File: src/rtl/mac_vec_if.sv
// Handshake and operand bus for the mac_vec multi-lane dot-product engine.
// The master side feeds beats and consumes results; the slave side is the engine.
interface mac_vec_if #(
  parameter int DATA_WIDTH = 8,
  parameter int LANES      = 4,
  parameter int ACC_WIDTH  = 24,
  parameter int CNT_WIDTH  = 8
);
  logic                        in_valid;
  logic                        in_ready;
  logic                        signed_mode;
  logic [CNT_WIDTH-1:0]        vec_len;
  logic [LANES*DATA_WIDTH-1:0] a_vec;
  logic [LANES*DATA_WIDTH-1:0] b_vec;
  logic                        out_valid;
  logic                        out_ready;
  logic [ACC_WIDTH-1:0]        acc_out;
  logic                        sat;

  modport master (
    output in_valid, signed_mode, vec_len, a_vec, b_vec, out_ready,
    input  in_ready, out_valid, acc_out, sat
  );

  modport slave (
    input  in_valid, signed_mode, vec_len, a_vec, b_vec, out_ready,
    output in_ready, out_valid, acc_out, sat
  );
endinterface

File: src/rtl/mac_vec.sv
// Multi-lane MAC: LANES products per beat, adder-tree reduction, accumulation over vec_len beats.
// Define MAC_VEC_SATURATE_EN to clamp the accumulator to the latched mode's range and report sat.
module mac_vec #(
  parameter int DATA_WIDTH = 8,
  parameter int LANES      = 4,
  parameter int ACC_WIDTH  = 24,
  parameter int CNT_WIDTH  = 8
) (
  input logic     clk,
  input logic     rst,
  input logic     clr,
  mac_vec_if.slave bus
);
  localparam int PW = 2 * DATA_WIDTH;

  localparam logic [1:0] ST_ACCUM = 2'd0;
  localparam logic [1:0] ST_DRAIN = 2'd1;
  localparam logic [1:0] ST_OUT   = 2'd2;

  generate
    if (ACC_WIDTH < PW + $clog2(LANES)) begin : g_width_check
      $error("mac_vec: ACC_WIDTH too small to hold an exact lane sum");
    end
  endgenerate

  logic [1:0]           state;
  logic [CNT_WIDTH-1:0] cnt;
  logic [CNT_WIDTH-1:0] len_q;
  logic                 mode_q;

  logic                 flush;
  logic                 accept;
  logic                 first;
  logic                 cur_mode;
  logic [CNT_WIDTH-1:0] cur_len;
  logic                 last_beat;

  assign flush        = rst | clr;
  assign bus.in_ready = (state == ST_ACCUM) && !flush;
  assign accept       = bus.in_valid && bus.in_ready;
  // Mode and length come straight from the bus on the first beat, from the latches afterwards.
  assign first        = (cnt == '0);
  assign cur_mode     = first ? bus.signed_mode : mode_q;
  assign cur_len      = first ? ((bus.vec_len == '0) ? CNT_WIDTH'(1) : bus.vec_len) : len_q;
  assign last_beat    = ((cnt + CNT_WIDTH'(1)) == cur_len);

  logic [PW-1:0] prod_d [LANES];
  logic [PW-1:0] prod_q [LANES];
  logic          v1, last1, mode1;

  for (genvar i = 0; i < LANES; i++) begin : g_lane
    logic [DATA_WIDTH-1:0] a_l, b_l;
    logic [PW-1:0]         a_x, b_x;
    assign a_l = bus.a_vec[i*DATA_WIDTH +: DATA_WIDTH];
    assign b_l = bus.b_vec[i*DATA_WIDTH +: DATA_WIDTH];
    assign a_x = cur_mode ? {{DATA_WIDTH{a_l[DATA_WIDTH-1]}}, a_l} : {{DATA_WIDTH{1'b0}}, a_l};
    assign b_x = cur_mode ? {{DATA_WIDTH{b_l[DATA_WIDTH-1]}}, b_l} : {{DATA_WIDTH{1'b0}}, b_l};
    assign prod_d[i] = a_x * b_x;
  end

  logic [ACC_WIDTH-1:0] sum_d;
  logic [ACC_WIDTH-1:0] sum_q;
  logic                 v2, last2, mode2;

  always_comb begin
    sum_d = '0;
    for (int i = 0; i < LANES; i++) begin
      if (mode1) sum_d = sum_d + ACC_WIDTH'($signed(prod_q[i]));
      else       sum_d = sum_d + ACC_WIDTH'(prod_q[i]);
    end
  end

  logic [ACC_WIDTH-1:0] acc_q;
  logic [ACC_WIDTH-1:0] acc_d;
  logic                 clip_d;
  logic                 sat_q;

`ifdef MAC_VEC_SATURATE_EN
  logic [ACC_WIDTH:0] acc_wide;

  // One guard bit exposes overflow; a clamped value keeps accumulating from the rail.
  always_comb begin
    clip_d   = 1'b0;
    acc_wide = mode2 ? ({acc_q[ACC_WIDTH-1], acc_q} + {sum_q[ACC_WIDTH-1], sum_q})
                     : ({1'b0, acc_q} + {1'b0, sum_q});
    acc_d    = acc_wide[ACC_WIDTH-1:0];
    if (mode2) begin
      if (acc_wide[ACC_WIDTH] != acc_wide[ACC_WIDTH-1]) begin
        clip_d = 1'b1;
        acc_d  = acc_wide[ACC_WIDTH] ? {1'b1, {(ACC_WIDTH-1){1'b0}}}
                                     : {1'b0, {(ACC_WIDTH-1){1'b1}}};
      end
    end else if (acc_wide[ACC_WIDTH]) begin
      clip_d = 1'b1;
      acc_d  = '1;
    end
  end
`else
  always_comb begin
    acc_d  = acc_q + sum_q;
    clip_d = 1'b0;
  end
`endif

  always_ff @(posedge clk) begin
    if (flush) begin
      state  <= ST_ACCUM;
      cnt    <= '0;
      len_q  <= '0;
      mode_q <= 1'b0;
      v1     <= 1'b0;
      last1  <= 1'b0;
      mode1  <= 1'b0;
      v2     <= 1'b0;
      last2  <= 1'b0;
      mode2  <= 1'b0;
      sum_q  <= '0;
      acc_q  <= '0;
      sat_q  <= 1'b0;
      for (int i = 0; i < LANES; i++) prod_q[i] <= '0;
    end else begin
      v1 <= accept;
      if (accept) begin
        for (int i = 0; i < LANES; i++) prod_q[i] <= prod_d[i];
        last1 <= last_beat;
        mode1 <= cur_mode;
        cnt   <= cnt + CNT_WIDTH'(1);
        if (first) begin
          len_q  <= cur_len;
          mode_q <= cur_mode;
        end
      end

      v2 <= v1;
      if (v1) begin
        sum_q <= sum_d;
        last2 <= last1;
        mode2 <= mode1;
      end

      if (v2) begin
        acc_q <= acc_d;
        sat_q <= sat_q | clip_d;
      end

      case (state)
        ST_ACCUM: if (accept && last_beat) state <= ST_DRAIN;
        ST_DRAIN: if (v2 && last2) state <= ST_OUT;
        ST_OUT: begin
          if (bus.out_ready) begin
            state <= ST_ACCUM;
            acc_q <= '0;
            sat_q <= 1'b0;
            cnt   <= '0;
          end
        end
        default: state <= ST_ACCUM;
      endcase
    end
  end

  assign bus.out_valid = (state == ST_OUT);
  assign bus.acc_out   = acc_q;
  assign bus.sat       = sat_q;
endmodule

File: src/flat_wrapper.sv
// flat-port wrapper written by rule: the top's interface ports become plain ports
module mac_vec_flat 
#(
  parameter int DATA_WIDTH = 8,
  parameter int LANES      = 4,
  parameter int ACC_WIDTH  = 24,
  parameter int CNT_WIDTH  = 8
)
  (clk, rst, clr, bus_in_valid, bus_signed_mode, bus_vec_len, bus_a_vec, bus_b_vec, bus_out_ready, bus_in_ready, bus_out_valid, bus_acc_out, bus_sat);
  mac_vec_if #(.DATA_WIDTH(DATA_WIDTH), .LANES(LANES), .ACC_WIDTH(ACC_WIDTH), .CNT_WIDTH(CNT_WIDTH)) bus_i ();
  input logic clk;
  input logic rst;
  input logic clr;
  input wire logic [$bits(bus_i.in_valid)-1:0] bus_in_valid;
  input wire logic [$bits(bus_i.signed_mode)-1:0] bus_signed_mode;
  input wire logic [$bits(bus_i.vec_len)-1:0] bus_vec_len;
  input wire logic [$bits(bus_i.a_vec)-1:0] bus_a_vec;
  input wire logic [$bits(bus_i.b_vec)-1:0] bus_b_vec;
  input wire logic [$bits(bus_i.out_ready)-1:0] bus_out_ready;
  output wire logic [$bits(bus_i.in_ready)-1:0] bus_in_ready;
  output wire logic [$bits(bus_i.out_valid)-1:0] bus_out_valid;
  output wire logic [$bits(bus_i.acc_out)-1:0] bus_acc_out;
  output wire logic [$bits(bus_i.sat)-1:0] bus_sat;
  assign bus_i.in_valid = bus_in_valid;
  assign bus_i.signed_mode = bus_signed_mode;
  assign bus_i.vec_len = bus_vec_len;
  assign bus_i.a_vec = bus_a_vec;
  assign bus_i.b_vec = bus_b_vec;
  assign bus_i.out_ready = bus_out_ready;
  assign bus_in_ready = bus_i.in_ready;
  assign bus_out_valid = bus_i.out_valid;
  assign bus_acc_out = bus_i.acc_out;
  assign bus_sat = bus_i.sat;
  mac_vec #(.DATA_WIDTH(DATA_WIDTH), .LANES(LANES), .ACC_WIDTH(ACC_WIDTH), .CNT_WIDTH(CNT_WIDTH)) u_core (.clk(clk), .rst(rst), .clr(clr), .bus(bus_i));
endmodule
File: config.mk
export PLATFORM = asap7
export DESIGN_NAME = mac_vec_flat
export DESIGN_NICKNAME = d
export VERILOG_FILES = /design/src/rtl/mac_vec_if.sv /design/src/rtl/mac_vec.sv /design/src/flat_wrapper.sv
export SDC_FILE = /design/constraint.sdc
export NUM_CORES = 1
export LEC_CHECK = 0
export BUFFER_PORTS_ARGS = -buffer_cell BUFx2_ASAP7_75t_R
export CORE_MARGIN = 0.5
export CORE_UTILIZATION = 30
export CORNER = BC
export DETAILED_ROUTE_END_ITERATION = 7
export GPL_TIMING_DRIVEN = 0
export PLACE_DENSITY = 0.57
export RECOVER_POWER = 50
export REMOVE_ABC_BUFFERS = 1
export SETUP_SLACK_MARGIN = 30.0
export SKIP_CTS_REPAIR_TIMING = 1
export SLEW_MARGIN = 20
export SYNTH_ARGS = -nofsm -noshare
export SYNTH_HDL_FRONTEND = slang
export SYNTH_SLANG_ARGS = --single-unit
File: constraint.sdc
# times in ps, capacitances in fF
create_clock -name clk -period 790 [get_ports clk]
set_input_delay 197.5 -clock clk [delete_from_list [all_inputs] [get_ports clk]]
set_output_delay 197.5 -clock clk [all_outputs]
set_load 2 [all_outputs]
**Word-level counts from Yosys, hierarchy flattened**

Memory sizes are Yosys's and may differ from the RTL's.
Index checks and enable logic that the tools add are counted.

- Add/subtract/negate cells: 8
- $mul: 4
- Equality and inequality tests: 6
- Mux-type cells: 36
- Bitwise operators: 5
- Reductions and logical operators: 11

Operator list:

| operator | number |
|---|---|
| two-way mux 16 bit | 12 |
| two-way mux 24 bit | 7 |
| adder 24 bit | 4 |
| adder 24 x 16 -> 24 bit | 3 |
| multiplier 16 x 16 -> 16 bit | 4 |
| two-way mux 8 bit | 5 |
| zero test 8 bit | 2 |
| adder 8 x 1 -> 8 bit, second input constant | 1 |
| == test 8 bit | 1 |
| two-way mux 1 bit | 8 |
| two-way mux 2 bit | 3 |
| one-hot mux 2 bit (3 select lines) | 1 |
| bitwise OR 1 bit | 5 |
| logical AND 1 bit | 4 |
| != test 2 bit, second input constant | 2 |
| AND reduction 2 bit | 2 |
| AND reduction 3 bit | 1 |
| == test 2 x 1 -> 1 bit, second input constant | 1 |
| == test 2 bit, second input constant | 1 |
| zero test 2 bit | 1 |
| != test 2 x 1 -> 1 bit, second input constant | 1 |
| zero test 1 bit | 1 |

- Bits in registers: 73
- Memory bits (writable): 64
- Input bits: 78
- Word-level logic and storage cells: 83
- Memories: 1

Memories:

| name | words | bits a word | read ports | clocked after Yosys merged registers in | write ports | line | text |
|---|---|---|---|---|---|---|---|
| u_core.prod_q | 4 | 16 | 4 | 0 | 4 | mac_vec.sv:48 | `logic [PW-1:0] prod_q [LANES];` |

**Logic depth before layout (Yosys ltp)**

- Depth after elaboration: 8
- Mapped depth: 33

**Worst setup path after synthesis**

No wires, ideal clock.

- Kind: input port to flip-flop
- From: input port bus_signed_mode
- To: memory u_core.prod_q[0][15] (netlist name)
- Library setup time: 13.9 ps
- Data arrival time: 855.5 ps
- Data required time: 776.1 ps
- Setup slack: -79.4 ps
- Cell stages on the path: 27
- Path buffers: 6
- Path through: AO21x1 -> BUFx2 -> BUFx2 -> BUFx2 -> BUFx2 -> BUFx2 -> BUFx2 -> AND3x1 -> FAx1 -> INVx1 -> FAx1 -> INVx1 -> FAx1 -> INVx1 -> FAx1 -> FAx1 -> FAx1 -> XNOR2x2 -> XNOR2x2 -> XNOR2x2 -> XNOR2x2 -> XNOR2x2 -> XNOR2x2 -> XNOR2x2 -> XNOR2x2 -> XNOR2x2 -> OAI21x1

RTL lines:

| what | line | text |
|---|---|---|
| start, declared | flat_wrapper.sv:15 | `input wire logic [$bits(bus_i.signed_mode)-1:0] bus_signed_mode;` |
| end, declared | mac_vec.sv:48 |  |

==> metrics.yaml <==
sta:
  tightest_slew_ps: 210
  timing.final.crit_share_pct: 94.5
  setup_tns_ps: 0
  drv_slew: 0
  finalHoldViolCount: 0
  min_period_ps: 747
  finalSetupViolCount: 0
  final.setup_skew_ps: 5.65
  max-slew-margin-rel_pct: 34.4
  max_freq_ghz: 1.34
  rsz0062_at_grt: "false"
clocking:
  cts.sinks: 131
  htreeDepth: 4
  clk_pin_slew_ps: 10
  cts_tree: "built"
  clock_path_buffers: 2
  clkLatencyLatePin_ps: 61
  cts_made_buffers: 17
  cts_root_buffer: "BUFx8"
drt:
  ant_nets: 0
  firstDrtPassIters: 4
  vias: 21200
  routed_wl_mm: 5.92
  drcViolationCount: 0
  drt_iter0_drc: 497
  wl_per_cell_um: 1.88
  vias_per_cell: 6.73
setup_path:
  start_kind: "primary input"
  crit_type: "primary input to register"
  r2r_start: "u_core.cnt[6]"
  required_ps: 832
  critPathCaptureType: "register"
  reg2reg_slack_ps: 57
  cp-startpoint: "bus_a_vec[16]"
  crit_end: "u_core.prod_q[2][15]"
  worst_r2r_endpoint: "u_core.prod_q[1][15]"
  critPathArrivalTime_ps: 789
  cp_max_fo: 20
  reg2reg_depth: 29
min_path:
  hold_class: "register to register"
  holdPathStages: 2
power:
  leakage_nw: 271
  swShare_pct: 40.8
  ir_worst_vdd_mv: 3.20
  p_per_area_nw_per_um2: 8850
  combPwrFrac_pct: 75.8
  power.internal_mw: 1.85
  p_sw_mw: 1.28
  pwr-share-seq_pct: 11.9
  pwr-share-clk_pct: 12.3
  p_total_mw: 3.13
place:
  io_buffer_count: 103
  place_area_um2: 341
  gp_congestion: 0.543
  dp_hpwl_mm: 4.78
floorplan:
  dieArea_um2: 1180
  die_height_um: 34.3
  die_x_um: 34.3
  ioPinCount: 105
  coreArea_um2: 1100
  num_rows: 123
  start_util_pct: 30.2
yosys:
  yosys.area.top_type_share_pct: 16.4
  yosysTopAreaCell: "FAx1"
  synthTopCellsByArea: "FAx1 16%, XNOR2x2 15%, DFFHQNx1 11%"
  synth_area_um2: 333
  synth.yosys.seq_area_share_pct: 11.5
  synth_cells: 2806
  yosys_warnings: 1
  synth_seq_cells: 131
  netlist-cell-type-count: 43
  synth_flop_cell: "DFFHQNx1"
  synth-async-reset-ratio_pct: 0
  avgSynthCellArea_um2: 0.119
layout:
  final_area_um2: 354
  drive_above_1_share_pct: 44.3
  fin_nets: 3171
  area_growth_pct: 6.13
  n_antenna_cell: 0
grt:
  grt_pass1_vias: 20000
  grt_overflow: 0
  grt_max_degree: 75
  grt_pass1_wl_mm: 9.70
  track_usage_pct: 6.06
run:
  maxCapViolCount: 0
run_status:
  status: "completed"
## layer usage
metal  vias up  global-route usage (%)  wire length (um)
M1        8306                       -                 -
M2       12200                    15.1              2590
M3         599                    12.5              2990
M4          91                   0.969               255
M5           0                   0.695                75
M6           0                       0                 0
M7           -                       0                 0
## worst min-delay path by stage
stage	to	from
floorplan	u_core.prod_q[2][2]	u_core.prod_q[2][2]
global placement	u_core.prod_q[3][4]	u_core.prod_q[3][4]
detailed placement	u_core.prod_q[3][4]	u_core.prod_q[3][4]
CTS	u_core.prod_q[3][4]	u_core.prod_q[3][4]
global route	u_core.prod_q[3][4]	u_core.prod_q[3][4]
finish	u_core.prod_q[3][4]	u_core.prod_q[3][4]
## final cells by class
type | count | area [um^2]
Clock buffer | 20 | 6.25
Clock inverter | 12 | 1.95
Fill cell | 5299 | 751
Inverter | 442 | 19.3
Multi-Input combinational cell | 2077 | 265
Sequential cell | 131 | 38.2
Tap cell | 308 | 8.98
Tie cell | 1 | 0.0437
Timing Repair Buffer | 155 | 14.0
## through the flow
| step | hold slack (ps) | utilization (%) | std cells | setup slack [ps] |
|---|---|---|---|---|
| final | 43.4 | 32.0 | 3146 | 43.3 |
| after global routing | 44.7 | 32.0 | 3146 | 28.6 |
| after CTS | 43.2 | 31.6 | 3102 | -62.2 |
| after detailed placement | 42.6 | 30.9 | 3070 | -86.6 |
| after global placement | 43.0 | 30.6 | 3061 | -364 |
| after floorplan | 41.8 | - | 2650 | -175 |
## sequential cells by signal (all words and copies together) (netlist names)
register,cells
u_core.v1,1
u_core.v2,1
u_core.len_q,8
u_core.mode1,1
u_core.last2,1
u_core.sum_q,19
u_core.last1,1
u_core.prod_q,64
u_core.mode_q,1
u_core.state,2
u_core.cnt,8
u_core.bus.acc_out,24
## kinds of logic after synthesis
kind of cell	synth area share, %
xor+xnor	21.6
compound gates	12.3
fa+ha+maj	21.3
simple gates	24.0
buf+inv	9.29
other cells	0.0131
flops	11.5
## worst max-delay path, cell delays in order
cell and delay (ps):
BUFx3 23, AND2x2 25, XNOR2x2 22, XNOR2x2 27, FAx1 49, NOR3x1 27
FAx1 32, BUFx3 18, XNOR2x2 26, FAx1 44, MAJx2 27, MAJx2 22
FAx1 25, MAJx2 26, MAJx2 19, INVx1 9, FAx1 22, MAJx2 23
MAJx2 18, XNOR2x2 25, XNOR2x2 21, XNOR2x2 21, XNOR2x2 25, OAI21x1 8
## power groups by stage
stage	clock (mW)	combinational, mW	sequential (mW)
after floorplan	0	2.18	0.371
after global placement	0	2.36	0.384
after detailed placement	0	2.36	0.383
after CTS	0.390	2.36	0.376
after global routing	0.400	2.49	0.379
final	0.385	2.37	0.374
## cells in the mapped netlist, types with 2 or more instances
| cell type | count |
|---|---|
| OR3x1 | 115 |
| DFFHQNx1 | 131 |
| NOR2x1 | 83 |
| FAx1 | 268 |
| XNOR2x2 | 317 |
| AO32x1 | 3 |
| MAJx2 | 125 |
| AO211x2 | 2 |
| OR2x2 | 48 |
| AO21x2 | 2 |
| AOI211x1 | 9 |
| OA31x2 | 9 |
| OA222x2 | 4 |
| OA211x2 | 50 |
| BUFx2 | 152 |
| NAND3x1 | 2 |
| OA21x2 | 42 |
| AOI22x1 | 3 |
| BUFx6f | 3 |
| AOI221x1 | 2 |
| AO31x2 | 7 |
| OAI21x1 | 90 |
| OA22x2 | 8 |
| AND4x1 | 17 |
| AOI21x1 | 23 |
| XOR2x2 | 126 |
| AO221x1 | 12 |
| AND2x2 | 320 |
| AO22x1 | 6 |
| AO21x1 | 64 |
| NAND2x1 | 132 |
| OR4x1 | 16 |
| INVx1 | 442 |
| NOR3x1 | 11 |
| AND3x1 | 144 |
| AND5x1 | 4 |
| XNOR2x1 | 5 |
| OR5x1 | 4 |
## layout by cell type, fill, tap and decap left out, drive strengths merged, types with 11 or more instances in the layout
master,count
MAJ,125
NOR3,11
XOR2,126
BUF,175
AND4,17
OR4,16
NOR2,83
AO21,67
OR3,115
AND2,320
OA21,42
AND3,144
NAND2,132
OR2,48
DFFHQN,131
OA211,50
INV,451
XNOR2,322
OAI21,90
AOI21,23
FA,268
AO221,12
Power figures use the tool's default switching activity.
